`src/rtl/cpu_controller.sv`:
```
// cpu_controller: Moore FSM sequencing fetch, decode and execute for the simple CPU datapath.
module cpu_controller (
    input  logic       clk,
    input  logic       reset,
    input  logic [2:0] opcode,
    input  logic [1:0] op,
    output logic [2:0] nsel,
    output logic [1:0] vsel,
    output logic       loada,
    output logic       loadb,
    output logic       loadc,
    output logic       loads,
    output logic       write,
    output logic       asel,
    output logic       bsel,
    output logic       load_ir,
    output logic       load_pc,
    output logic       reset_pc,
    output logic       load_addr,
    output logic       addr_sel,
    output logic [1:0] mem_cmd,
    output logic       halted
);
    typedef enum logic [4:0] {
        RST, IF1, IF2, UPC, DEC, WIMM, GETA, GETB, ALU, CMPS,
        WRD, ADDR, LADR, MRD1, MRD2, GETD, SVAL, MWR, HALT
    } state_t;
    localparam logic [1:0] NONE = 2'b00, READ = 2'b01, WRITE = 2'b10;
    state_t state, nxt;
    logic [4:0] code;
    logic       ld_st;
    assign code  = {opcode, op};
    assign ld_st = opcode == 3'b011 || opcode == 3'b100;
    always_ff @(posedge clk) state <= reset ? RST : nxt;
    always_comb begin
        nxt       = RST;
        nsel      = 3'b000;
        vsel      = 2'b00;
        loada     = 1'b0;
        loadb     = 1'b0;
        loadc     = 1'b0;
        loads     = 1'b0;
        write     = 1'b0;
        asel      = 1'b0;
        bsel      = 1'b0;
        load_ir   = 1'b0;
        load_pc   = 1'b0;
        reset_pc  = 1'b0;
        load_addr = 1'b0;
        addr_sel  = 1'b0;
        mem_cmd   = NONE;
        halted    = 1'b0;
        case (state)
            RST: begin
                reset_pc = 1'b1;
                load_pc  = 1'b1;
                nxt      = IF1;
            end
            IF1: begin
                addr_sel = 1'b1;
                mem_cmd  = READ;
                nxt      = IF2;
            end
            IF2: begin
                addr_sel = 1'b1;
                mem_cmd  = READ;
                load_ir  = 1'b1;
                nxt      = UPC;
            end
            UPC: begin
                load_pc = 1'b1;
                nxt     = DEC;
            end
            // unrecognised codes fall back to IF1 as a NOP
            DEC: nxt = code == 5'b11010 ? WIMM :
                       (code == 5'b11000 || code == 5'b10111) ? GETB :
                       (opcode == 3'b101 || code == 5'b01100 || code == 5'b10000) ? GETA :
                       opcode == 3'b111 ? HALT : IF1;
            WIMM: begin
                nsel  = 3'b001;
                vsel  = 2'b10;
                write = 1'b1;
                nxt   = IF1;
            end
            GETA: begin
                nsel  = 3'b001;
                loada = 1'b1;
                nxt   = ld_st ? ADDR : GETB;
            end
            GETB: begin
                nsel  = 3'b100;
                loadb = 1'b1;
                nxt   = code == 5'b10101 ? CMPS : ALU;
            end
            ALU: begin
                loadc = 1'b1;
                asel  = code == 5'b11000 || code == 5'b10111;
                nxt   = WRD;
            end
            CMPS: begin
                loads = 1'b1;
                nxt   = IF1;
            end
            WRD: begin
                nsel  = 3'b010;
                write = 1'b1;
                nxt   = IF1;
            end
            ADDR: begin
                bsel  = 1'b1;
                loadc = 1'b1;
                nxt   = LADR;
            end
            LADR: begin
                load_addr = 1'b1;
                nxt       = opcode == 3'b011 ? MRD1 : GETD;
            end
            MRD1: begin
                mem_cmd = READ;
                nxt     = MRD2;
            end
            MRD2: begin
                mem_cmd = READ;
                nsel    = 3'b010;
                vsel    = 2'b11;
                write   = 1'b1;
                nxt     = IF1;
            end
            GETD: begin
                nsel  = 3'b010;
                loadb = 1'b1;
                nxt   = SVAL;
            end
            SVAL: begin
                asel  = 1'b1;
                loadc = 1'b1;
                nxt   = MWR;
            end
            MWR: begin
                mem_cmd = WRITE;
                nxt     = IF1;
            end
            HALT: begin
                halted = 1'b1;
                nxt    = HALT;
            end
            default: nxt = RST;
        endcase
    end
endmodule

```
`config.mk`:
```
export PLATFORM = ihp-sg13g2
export DESIGN_NAME = cpu_controller
export DESIGN_NICKNAME = d
export VERILOG_FILES = /design/src/rtl/cpu_controller.sv
export SDC_FILE = /design/constraint.sdc
export NUM_CORES = 1
export LEC_CHECK = 0
export BUFFER_PORTS_ARGS = -buffer_cell sg13g2_buf_2
export CORE_MARGIN = 25
export CORE_UTILIZATION = 30
export CTS_CLUSTER_DIAMETER = 50
export DETAILED_ROUTE_END_ITERATION = 10
export PLACE_DENSITY_LB_ADDON = 0.2
export SYNTH_ARGS = -nofsm -noshare
export SYNTH_HDL_FRONTEND = slang
export SYNTH_SLANG_ARGS = --single-unit
```
`constraint.sdc`:
```
create_clock -name clk -period 1.8 [get_ports clk]
set_input_delay 0 -clock clk [delete_from_list [all_inputs] [get_ports clk]]
set_output_delay 0 -clock clk [all_outputs]
set_load 0.02 [all_outputs]
```
# After elaboration in Yosys (flattened, before gate mapping)

Cells that the tools add are included.

$add $sub $neg: 0
Multipliers: 0
Div/mod/pow operators: 0
Order comparisons: 0
Equality and inequality tests: 28
Shifts and indexed selects: 0
Mux-type cells: 24
Bitwise operators: 0
Reductions and logical operators: 14

Operators with widths:

| cell               | count |
|---|---|
| $pmux 5 s14        | 1 |
| $eq 5x4->1 const B | 9 |
| $eq 5x5->1 const B | 8 |
| $eq 5x3->1 const B | 4 |
| $mux 5             | 4 |
| $mux 1             | 13 |
| $eq 5x2->1 const B | 2 |
| $eq 3x3->1 const B | 3 |
| $pmux 3 s3         | 1 |
| $reduce_or 3->1    | 3 |
| $pmux 2 s2         | 2 |
| $reduce_or 2->1    | 4 |
| $reduce_or 6->1    | 1 |
| $eq 5x1->1 const B | 1 |
| $logic_not 5->1    | 1 |
| $logic_or 1x1->1   | 4 |
| $mux 4             | 1 |
| $reduce_or 4->1    | 1 |
| $eq 3x2->1 const B | 1 |
| $mux 2             | 1 |
| $pmux 1 s2         | 1 |

Flip-flop bits (word level): 5
Bits in latches: 0
Bits in writable memories: 0
Memory bits (read-only): 0
Input bits: 7
Output and inout bits: 20
Memories kept: 0

# Depth between registers and ports, before layout

Gate-level depths: netlist (run 1).

Word-level depth: 7
Mapped depth: 6
Mapped depth without buffers: 5

# Least setup slack after synthesis (run 1)

Ideal clock, no wire load.

Kind: reg-to-reg
From: register state[3]
To: register state[0]
Arrival time: 0.738 ns
Path slack: 0.940 ns
Cell stages (with the launch flop): 7
Clock period less this slack: 0.860 ns
Cells stage by stage: dfrbpq_1 buf_16 nor2b_2 o21ai_1 a221oi_1 nor3_1 a21oi_1

Longest elaborated chain between the ends: 3
Elaborated cells between the ends (all ways): 21

RTL lines:

| what                               | line | text |
|---|---|---|
| start: declaration                 | 29   | `state_t state, nxt;` |
| start signal: assignment           | 34   | `always_ff @(posedge clk) state <= reset ? RST : nxt;` |
| $eq 5x5->1 (tied with other cells) | 53   | `case (state)` |
| $reduce_or 6->1 (no source line)   | -    |  |
| $pmux 5 s14 (*)                    | 53   |  |

Mark *: on every way between the ends. The rest lies on a longest branch, timed or not.
A chain may end at the register's enable or synchronous reset.

# Worst setup path after layout (run 1)

From: register state[1]
To: output port loadc

Longest elaborated chain between the ends: 3
Elaborated cells between the ends (all ways): 5

RTL lines:

| what                                     | line | text |
|---|---|---|
| $eq 5x5->1 or $eq 5x4->1 (tied branches) | 53   |  |
| $reduce_or 3->1 (no source line) (*)     | -    |  |
| $mux 1 (*)                               | 53   |  |
| end: declaration                         | 11   | `output logic loadc,` |

Marks and branches as above.

==> flow_results.org, run 1 <==
** Power and ir drop
- Net switching fraction of the power :: between 40% and 50%
- Power share of the sequential group :: 36.8%
- For this design the total switching power over the nets is ~0.22 mW.
- IR analysis of the VDD net gives a maximum drop of about 1100 uV.
- Cell internal power was estimated by the tool at 0.2987 mW.
- Per report_power, the combinational group accounts for about half of the total.
- Post-layout power :: approximately 0.52 mW
- Clock share of power :: about an eighth
- Power spread over the standard cell area amounts to approximately 320 nW/um^2.
- Leakage :: 172.3 nW

** CTS
- After clock tree synthesis, the clock-pin slew on the worst setup and hold paths is around 0.05 ns.
- Total of cells resized after clock tree synthesis :: 0
- Clock insertion delay at the later pin of the skew report :: ~0.16 ns
- Post-CTS Repair Setup Buffers :: 0
- Clk buf depth :: 2
- Counting every sink on the clock net gives 5.
- CTS tree :: done
- In this run, post-CTS hold repair placed 0 buffers.
- H-tree levels :: 1
- Clock buffers created by TritonCTS :: 3
- Root buffer selected by CTS :: sg13g2_buf_2

** Drt
- Once detail routing completed, the nets flagged for antenna violations numbered 0.
- In the routed design, unresolved DRC markers number 0.
- For this block, the routed nets add up to about 4 mm of wire.
- Via count normalized by instance count :: 5.898
- The pre-antenna-repair detailed-routing pass consisted of 4 iterations.
- The final route contains just over 900 vias.
- After detailed routing, the average wire length per cell comes to 24.88 um.
- Initial DRC count :: between 60 and 70

** Cells and area
- Counting the fill cells in the layout gives between 300 and 400.
- Leaving out fill and tap cells, the most frequent cells in the layout are sg13g2_buf_2 (29), sg13g2_nor2_1 (18), sg13g2_nor3_1 (12).
- The register with the most flip-flops in the layout has 5 of them.
- state holds more flip-flops than any other register.
- In the final layout, the multi-input gates occupy 974.3 sq um.
- 0 antenna diodes ended up in the layout.
- The largest registers in the layout are state: 5 flops.
- At the end of the flow, the number of nets in the layout was ~170.
- Leading cell type in the layout, fill and taps excluded :: sg13g2_buf_2
- Flip-flop and latch area :: 244.9 sq um
- Layout cell share with drive strength beyond 1 :: between 20% and 30%
- At the end of the flow the core is filled with cells to 36.94%.
- Compared with the post-synthesis result, the final layout area differs by 12.96%.

** STA
- Achievable frequency :: 835.6 MHz
- RSZ-0062 raised after global routing :: false
- Hold Fails Final Rpt :: 0
- Setup violations remaining at the end of the flow were counted as 0.
- Sum of negative setup slack :: 0 ns
- Period utilization :: between 60% and 70%
- The count of pins over their slew limit came to 0.
- Crit path time final :: 1.197 ns
- Headroom to the max-slew limit came out at between 90% and 100%.
- Across all hold checks on the routed design, the worst slack comes to roughly 0.050 ns.
- Between clock sinks in the finished design, the worst skew comes to 0.01657 ns.
- The number of max-fanout violations in the final report came to 0.
- Slew at the pin closest to its max-slew limit :: 0.2462 ns

** Floorplanning
- Floorplan die width :: around 120 um
- Floorplan die height :: about 120 um
- Std cell rows :: 17
- Core region area :: about 4400 sq um
- Across the placement rows, the number of tap cells is 0.
- 27 I/O pins were placed.
- Starting Density :: between 30% and 40%
- Total Die Area :: approximately 14000 sq um

** Worst hold path
- Type of the most critical hold path :: input port to flop
- Hold-critical path depth :: 3
- For hold timing, the worst endpoint is state[0]$_SDFF_PP0_.
- In this run the most critical hold path is launched from reset.

** Worst setup path
- In this run the worst setup path begins at state[1]$_SDFF_PP0_.
- Slowest cell on the critical path :: sg13g2_dfrbpq_1
- The worst register-to-register path has a depth of 6.
- For the worst setup path, the data required time is 1.80 ns.
- In this run the critical register-to-register path is launched from state[3]$_SDFF_PP0_.
- Crit path kind :: flop to output pin
- STA classifies the critical path endpoint as an output pin.
- Endpoint of the lowest-slack register-to-register path :: state[0]$_SDFF_PP0_
- STA classifies the critical path startpoint as a flop.
- Of all nets on the critical path, the largest fanout is 7.
- The worst register-to-register path has a setup slack of approximately 0.63 ns.
- Walking the worst path, the cells encountered are buf_1, xnor2_1, a22oi_1, nor2_1, buf_2.
- Worst path max stage delay :: ~0.27 ns
- Arrival time reported for the critical path endpoint :: around 1.2 ns

** Global route
- The first global-routing pass estimated 6.105 mm of wire.
- Entering global routing, the biggest net connects 9 pins.
- The number of global-route vias before repair was between 900 and 1k.
- Global routing consumed, over all layers together, between 3 and 4% of the routing resources.
- The number of antenna violations at the first check in global routing was 0.
- The total overflow left after global routing is 0.

** Place
- Final GP Congestion :: approximately 0.50
- Count of buffers from port buffering :: 26
- HPWL after detailed placement :: around 3.2 mm

** Synthesis
- Counting flops and latches in the post-synthesis netlist gives 5.
- Flip-flop cell with the highest count after synthesis :: sg13g2_dfrbpq_1
- After synthesis, the netlist uses 31 different library cells.
- Mean instance size in the synthesized netlist :: 11.73 sq um
- After synthesis the cells add up to between 1000 and 1500 sq um.
- In the synthesized netlist, the number of instances is 123.
- Sequential fraction of the synthesis area :: between 10% and 20%
- For this run, the number of Yosys warnings is 1.

** Run status
- The run finished with clean final reports.

** Run
- Number of max-cap violations :: 0
-- worst max-delay path by stage --
stage / to / depth (start not counted)
floorplan: state[0]$_SDFF_PP0_ / 6
global placement: state[0]$_SDFF_PP0_ / 6
detailed placement: state[0]$_SDFF_PP0_ / 6
CTS: loadc / 5
global route: loadc / 5
finish: loadc / 5
-- worst max-delay path, delay by kind of cell, from the launching register on --
family	cells	cell delay, ns
buf+inv	2	0.32
xor+xnor	1	0.23
simple gates	1	0.08
compound gates	1	0.13
flops	1	0.27
-- per-layer routing --
metal	wire length (um)	global-route usage (%)	vias to the layer above
Metal1	-	-	495
Metal2	2299	10.75	410
Metal3	1557	5.386	21
Metal4	50	0	0
Metal5	0	0	-
-- per-stage QoR --
step	cells	area, sq um	setup WS, ns
2_1_floorplan	127	1471	0.9396
3_3_place_gp	153	1597	0.7051
3_5_place_dp	153	1597	0.6715
4_1_cts	157	1629	0.6193
5_1_grt	157	1629	0.4702
6_report	157	1629	0.6032
-- cells in the mapped netlist (4+ instances only) --
cell type	n	area share, %
sg13g2_a21oi_1	7	4.4
sg13g2_a221oi_1	4	4.0
sg13g2_buf_8	4	6.5
sg13g2_dfrbpq_1	5	17
sg13g2_inv_1	4	1.5
sg13g2_nand2_1	10	5.0
sg13g2_nand3_1	5	3.1
sg13g2_nor2_1	18	9.1
sg13g2_nor2b_1	7	4.4
sg13g2_nor2b_2	4	3.5
sg13g2_nor3_1	12	7.5
sg13g2_o21ai_1	11	6.9
-- power by group through the flow --
stage	registers, mW	logic [mW]	clock network [mW]
final	0.190	0.258	0.0689
after global routing	0.193	0.289	0.0763
after CTS	0.190	0.260	0.0694
after detailed placement	0.192	0.258	0
after global placement	0.191	0.261	0
after floorplan	0.177	0.211	0
-- area by class of cell --
cell class              count  area share [%]
repair buffers             35           18.49
clock inverters             1          0.3341
multi-input cells         102           59.80
tie cells                   5           2.227
inverters                   6           2.450
clock buffers               3           1.670
flip-flops and latches      5           15.03
-- logic make-up (layout without fill, tap and decap cells) --
group / Yosys count / after routing / synth area share (%)
flops: 5 / 5 / 16.98
xor+xnor: 2 / 2 / 2.013
buf+inv: 15 / 45 / 14.97
simple gates: 74 / 74 / 47.05
other cells: 1 / 5 / 0.5032
compound gates: 26 / 26 / 18.48
No activity file was read; power rests on OpenSTA's default activity.
==> run 2: changes to the inputs <==
==> constraint.sdc (replaced) <==
create_clock -name clk -period 1.1 [get_ports clk]
set_input_delay 0 -clock clk [delete_from_list [all_inputs] [get_ports clk]]
set_output_delay 0 -clock clk [all_outputs]
set_load 0.02 [all_outputs]
==> flow_results.org, run 2 (same netlist as run 1, synthesis figures left out) <==
** Power and ir drop
- Leakage :: 169.6 nW (-1.6%)
- Peak supply drop :: 3168 uV (+190%)
- Total power divided by cell area :: 513.9 nW/um^2 (+62%)

** Cells and area
- The number of nets at the end of the flow is 172 (+4.2%).
- Highest-count cells in the layout ignoring fill and taps :: sg13g2_buf_2 (35), sg13g2_nor2_1 (18), sg13g2_nor3_1 (12)
- Flip-flop and latch area :: 248.6 sq um (+1.5%)
- Largest registers in the final layout :: state: 5 flops
- The area growth from synthesis to layout is 18.62%.
- The library cell used most frequently in the layout, excluding fill and tap cells, is sg13g2_buf_2.
- The number of antenna diodes came to 0 (unchanged).
- The share of cells above drive strength 1 is 29.27% (+4.4 points).
- Most flops, register :: state
- The multi-input logic area came to 974.3 sq um (unchanged).
- The number of flip-flops in the largest register was 5 (unchanged).
- The fill cell total of the finished layout came to 325 (-1.2%).
- Fraction of the core area covered by cells at the end of the flow :: 38.79% (+1.9 points)

** Floorplanning
- The number of standard-cell rows in the floorplan is 17 (unchanged).
- Floorplan die width :: 119.3 um (unchanged)
- The overall die height came to 119.3 um (unchanged).
- Count of boundary I/O pins :: 27 (unchanged)
- The overall die area was 14240 sq um (unchanged).
- The core box area is 4411 sq um (unchanged).
- The number of tapcells came to 0 (unchanged).
- The initial standard-cell utilization of the core came to 32.70% (unchanged).

** Place
- The routability congestion estimate from global placement came to 0.4947 (-1.9%).
- The number of buffer cells added on primary ports was 26 (unchanged).
- HPWL after detailed placement :: 3.178 mm (+0.74%)
- Worst slack, placed :: 0.07481 ns (-0.5967 ns)

** Drt
- The number of DRC markers after the initial detailed-route iteration came to 64 (-1.5%).
- The length of the first detailed-routing pass in iterations came to 4 (unchanged).
- Post-detailed-route DRC marker count :: 0 (unchanged)
- The total vias in the final route came to 973 (+5.1%).
- The routed wire length per instance came to 23.12 um (-7.1%).
- The vias per cell was 5.933 (+0.59%).
- The count of antenna-violating nets left after detailed routing is 0 (unchanged).
- Final routed wirelength across all metal layers :: 3.791 mm (-2.9%)

** STA
- The clock skew after layout is 0.006461 ns (-0.01011 ns).
- Final setup violation count :: 0 (unchanged)
- Slew at the pin closest to its max-slew limit :: 0.1982 ns (-0.04794 ns)
- The number of max-fanout violations in the final report came to 0 (unchanged).
- Achievable frequency :: around 960 MHz
- Total count of max-transition violations in the final report :: 0 (unchanged)
- Period utilization :: 94.64%
- The final number of hold-violating endpoints is 0 (unchanged).
- The minimum setup slack in the final design is 0.05895 ns (-0.5443 ns).
- Setup repair after global routing left no endpoint under its margin.
- The summed negative setup slack over all endpoints was 0 ns (unchanged).
- The relative slew slack is 92.09% (+1.9 points).
- Crit path time final :: about 1.0 ns
- The worst slack on hold paths is 0.07489 ns (+0.02483 ns).

** Worst setup path
- The data arrival time of the critical path was 1.06 ns (-0.14 ns).
- The required arrival time at the worst endpoint came to 1.12 ns (-0.68 ns).
- The slowest stage of the critical path is the sg13g2_dfrbpq_1 cell.
- The cell depth of the worst flop-to-flop path came to 5 (-1).
- The critical path is of the flop to flop type.
- Critical path endpoint category :: flop
- The peak fanout along the critical path was 7 (unchanged).
- The setup slack of the worst register-to-register path was 0.06 ns (-0.57 ns).
- Worst path cell trace :: nor2b_2, nand4_1, a221oi_1, nor3_1, a21oi_1
- Worst path max stage delay :: 0.27 ns (about the same)
- STA classifies the critical path startpoint as a flop.

** Global route
- Final global-route overflow total :: 0 (unchanged)
- Number of antenna violations at the first check in global routing :: 0 (unchanged)
- The wire length of the first global-routing pass came to 6.055 mm (-0.82%).
- The number of global-route vias before repair was 965 (+3.5%).
- The aggregate global-route resource usage is 3.744% (-0.13 points).
- Largest net degree at the start of global routing :: 9 (unchanged)

** CTS
- In this run the clock root is driven by a sg13g2_buf_2.
- H-tree levels :: 1 (unchanged)
- The clock-pin slew on the worst setup and hold paths was 0.04 ns (about the same).
- The total clock sinks came to 5 (unchanged).
- CTS tree :: done
- Clock buffers created by TritonCTS :: 3 (unchanged)
- Clk buf depth :: 2 (unchanged)
- Clock insertion delay at the later pin of the skew report :: 0.14 ns (-0.02 ns)

** Worst hold path
- The worst hold path cell count is 3 (unchanged).
- Type of the most critical hold path :: input port to flop

** Run
- Number of max-cap violations :: 0 (unchanged)

** Run status
- The flow ran to the end, and the final reports show no timing, DRC or antenna violations.
==> run 2: layer usage <==
| metal | vias to the layer above | track usage [%] | wire, um |
|---|---|---|---|
| Metal5 | - | 0 | 0 |
| Metal4 | 0 | 0 | 98 |
| Metal3 | 24 | 5.513 | 1616 |
| Metal2 | 439 | 9.987 | 2076 |
| Metal1 | 510 | - | - |
==> run 2: repair_timing <==
item                       4_1_cts  5_1_grt
hold buffers                     0        0
setup buffers                    0        2
gates resized for setup          0        7
setup endpoints to repair        0       10
==> run 2: per-stage QoR <==
stage	total power [mW]	area, sq um	std cells
2_1_floorplan	0.6346	1471	127
3_3_place_gp	0.7686	1651	158
3_5_place_dp	0.7646	1651	158
4_1_cts	0.8695	1684	162
5_1_grt	0.9387	1711	164
6_report	0.8793	1711	164
==> run 2: path summary, 6_finish.rpt <==
| check | startpoint | endpoint |
|---|---|---|
| setup / recovery | state[1]$_SDFF_PP0_ | state[0]$_SDFF_PP0_ |
| hold / removal | reset | state[4]$_SDFF_PP0_ |
| setup reg to reg | state[1]$_SDFF_PP0_ | state[0]$_SDFF_PP0_ |
| hold reg to reg | state[4]$_SDFF_PP0_ | state[2]$_SDFF_PP0_ |
==> run 2: worst max-delay path: cells and delay by family (launching register included) <==
kind | cells | cell delay, ns
DFF | 1 | 0.27
AOI/OAI and AO/OA | 2 | 0.23
and+or+nand+nor | 3 | 0.41
==> run 2: cell type report <==
type                            count  area share, %
Tie cell                            5          2.121
Multi-Input combinational cell    102          56.95
Inverter                            6          2.333
Clock inverter                      1         0.3181
Clock buffer                        3          1.591
Timing Repair Buffer               42          22.16
Sequential cell                     5          14.53
==> run 2: where the power goes <==
group	switching (mW)	internal, mW
combinational	0.273	0.193
clock	0.0470	0.0562
sequential	0.0326	0.277
total	0.352	0.527
==> run 3: changes to the inputs <==
--- a/config.mk
+++ b/config.mk
@@ -9,6 +9,7 @@
 export CORE_MARGIN = 25
 export CORE_UTILIZATION = 30
 export CTS_CLUSTER_DIAMETER = 50
+export CTS_CLUSTER_SIZE = 5
 export DETAILED_ROUTE_END_ITERATION = 10
 export PLACE_DENSITY_LB_ADDON = 0.2
 export SYNTH_ARGS = -nofsm -noshare
==> constraint.sdc (replaced) <==
create_clock -name clk -period 1.1 [get_ports clk]
set_input_delay 0.055 -clock clk [delete_from_list [all_inputs] [get_ports clk]]
set_output_delay 0.055 -clock clk [all_outputs]
set_load 0.02 [all_outputs]
==> flow_results.org, run 3 (same netlist as run 1, synthesis figures left out) <==
** Cells and area
- Area added between synthesis and finish :: 20.00%
- Layout cell share with drive strength beyond 1 :: 30.72% (+1.5 points)
- The multi-input logic area was 981.6 sq um (+0.75%).
- state holds more flip-flops than any other register.
- Number of nets in the layout :: 174 (+1.2%)
- Filler Cells Inserted :: 309 (-4.9%)
- The storage element area came to 252.2 sq um (+1.5%).
- The number of flip-flops in the largest register was 5 (unchanged).
- Highest-count cells in the layout ignoring fill and taps :: sg13g2_buf_2 (33), sg13g2_nor2_1 (17), sg13g2_nor3_1 (12), sg13g2_buf_1 (12), sg13g2_o21ai_1 (11)
- Antenna cell count :: 0 (unchanged)
- Largest registers in the final layout :: state: 5 flops
- The final core utilization is 39.24% (+0.45 points).
- Leading cell type in the layout, fill and taps excluded :: sg13g2_buf_2

** Floorplanning
- The overall die area came to 14240 sq um (unchanged).
- The number of standard-cell rows in the floorplan was 17 (unchanged).
- The number of top-level design ports is 27 (unchanged).
- The die span in x came to 119.3 um (unchanged).
- Core region area :: 4411 sq um (unchanged)
- The initial standard-cell utilization of the core is 32.70% (unchanged).
- The number of tapcells came to 0 (unchanged).
- The overall die height was 119.3 um (unchanged).

** Drt
- Number of vias in the routed layout :: 984 (+1.1%)
- Number of detailed-routing iterations run before antenna repair :: 4 (unchanged)
- The count of antenna-violating nets left after detailed routing was 0 (unchanged).
- The number of remaining DRC errors is 0 (unchanged).
- The number of DRC markers after the initial detailed-route iteration came to 136 (+110%).
- Via count normalized by instance count :: 5.928 (about the same)
- Wire length on Metal4 :: 83 um (-15%)
- WL Metal3 :: 1.613 mm (-0.19%)
- The Metal2 wire length was 2.277 mm (+9.7%).
- The overall routed net length was 3.974 mm (+4.8%).
- WL per Instance :: 23.94 um (+3.6%)

** STA
- Final setup violation count :: 0 (unchanged)
- Total count of max-transition violations in the final report :: 0 (unchanged)
- Headroom to the max-slew limit :: 92.77% (+0.67 points)
- Crit path time final :: 1.030 ns (-0.01149 ns)
- Hold Fails Final Rpt :: 0 (unchanged)
- Max-fanout violation count :: 0 (unchanged)
- Worst clock skew on the final layout :: 0.007492 ns (+0.001031 ns)
- The post-route fraction of the period consumed by the critical path is 93.60% (-1.0 points).
- Sum of negative setup slack :: 0 ns (unchanged)
- The slew at the pin with the worst max-slew slack is 0.1813 ns (-0.01690 ns).
- The worst slack on hold paths is 0.1057 ns (+0.03079 ns).
- Achievable frequency :: 971.3 MHz (+1.1%)

** Worst setup path
- The data arrival time of the critical path came to 0.97 ns (-0.09 ns).
- The critical path in this run is classified as flop to output pin.
- The largest stage delay on the critical path is 0.24 ns (-0.03 ns).
- Worst path cell trace :: buf_1, inv_2, nor2_1, a21oi_1, nor3_1, buf_2
- Slowest cell on the critical path :: sg13g2_dfrbpq_2
- The worst setup path is launched from a flop.
- The peak fanout along the critical path was 8 (+1).
- Critical path endpoint category :: output pin
- The required arrival time at the worst endpoint came to 1.04 ns (-0.08 ns).

** Power and ir drop
- The switching power was 0.3592 mW (+1.9%).
- Clock share of power :: 12.1% (+0.3 points)
- The share of power burned in combinational logic is 52.0% (-1.0 points).
- The peak supply drop is 3652 uV (+15%).
- Total power divided by cell area :: 508.7 nW/um^2 (-1.0%)
- Leakage :: 170.7 nW (+0.62%)
- Post-layout power :: 0.8806 mW (+0.14%)
- The relative contribution of sequential cells to total power came to 35.9% (+0.7 points).
- The design internal power came to 0.5212 mW (-1.0%).
- The fraction of power spent switching nets is 40.79% (+0.70 points).

** Run status
- Outcome :: finished clean

** Global route
- Final global-route overflow total :: 0 (unchanged)
- Number of antenna violations at the first check in global routing :: 0 (unchanged)
- The number of global-route vias before repair is 968 (+0.31%).
- Largest net degree at the start of global routing :: 9 (unchanged)
- First-pass GRT wire length :: 6.336 mm (+4.6%)
- Tot GR Track Use :: 3.931% (+0.19 points)

** Place
- The half-perimeter wire length of the detailed placement result is 3.234 mm (+1.8%).
- The number of buffer cells added on primary ports came to 26 (unchanged).
- The routability congestion estimate from global placement came to 0.4980 (+0.67%).

** CTS
- The H-tree level count was 1 (unchanged).
- Root buffer selected by CTS :: sg13g2_buf_2
- The total clock sinks is 5 (unchanged).
- Clock buffers created by TritonCTS :: 3 (unchanged)
- Clock slew seen by the registers of the worst setup and hold paths :: 0.04 ns (about the same)
- Clock insertion delay at the later pin of the skew report :: 0.15 ns (about the same)
- CTS hold repair buffers :: 0 (unchanged)
- TritonCTS built the clock tree.
- The maximum root-to-sink buffer count was 2 (unchanged).

** Run
- The total of max-cap violations came to 0 (unchanged).

** Worst hold path
- The path class of the tightest hold or removal check is input port to flop.
==> run 3: cell count changes in the layout (fill, tap and decap cells not counted), sizes merged <==
cell  before  now
buf       45   47
==> run 3: layout make-up <==
class                   count  area share [%]
clock buffers               3           1.572
clock inverters             1          0.3145
inverters                   6           2.306
multi-input cells         102           56.71
flip-flops and latches      5           14.57
tie cells                   5           2.096
repair buffers             44           22.43
==> run 3: stage by stage <==
stage | cells | cell area [sq um] | setup WS [ns]
after floorplan | 127 | 1471 | 0.2396
after global placement | 159 | 1651 | 0.02993
after detailed placement | 159 | 1651 | 0.03624
after CTS | 163 | 1687 | 0.001963
after global routing | 166 | 1731 | -0.0004524
final | 166 | 1731 | 0.07044
==> run 3: final timing paths <==
kind / slack (ns) / endpoint / from / depth (start not counted)
setup / recovery: 0.07 / asel / state[3]$_SDFF_PP0_ / 6
hold reg to reg: 0.47 / state[3]$_SDFF_PP0_ / state[1]$_SDFF_PP0_ / 4
hold / removal: 0.11 / state[0]$_SDFF_PP0_ / reset / 3
setup reg to reg: 0.08 / state[1]$_SDFF_PP0_ / state[1]$_SDFF_PP0_ / 6
==> run 3: worst max-delay path, delay by kind of cell, from the launching register on <==
family / cells / cell delay [ns]
buffers and inverters: 3 / 0.30
and+or+nand+nor: 2 / 0.19
DFF: 1 / 0.24
AOI/OAI and AO/OA: 1 / 0.09
==> run 3: routing by layer <==
layer,part of all wire [%],global-route usage [%]
Metal4,2.1,0
Metal3,41,5.361
Metal5,0,0
Metal2,57,11.04
==> run 3: power by group through the flow <==
| stage | Clock [mW] | Sequential, mW | Combinational, mW |
|---|---|---|---|
| global placement | 0 | 0.312 | 0.443 |
| detailed placement | 0 | 0.314 | 0.442 |
| finish | 0.107 | 0.316 | 0.458 |
| floorplan | 0 | 0.290 | 0.345 |
| global route | 0.117 | 0.319 | 0.503 |
| CTS | 0.108 | 0.311 | 0.444 |
==> run 3: what timing repair did <==
action	in CTS	in global routing
gates resized for setup	2	8
setup endpoints to repair	5	23
pin swaps	1	1
setup buffers	0	3
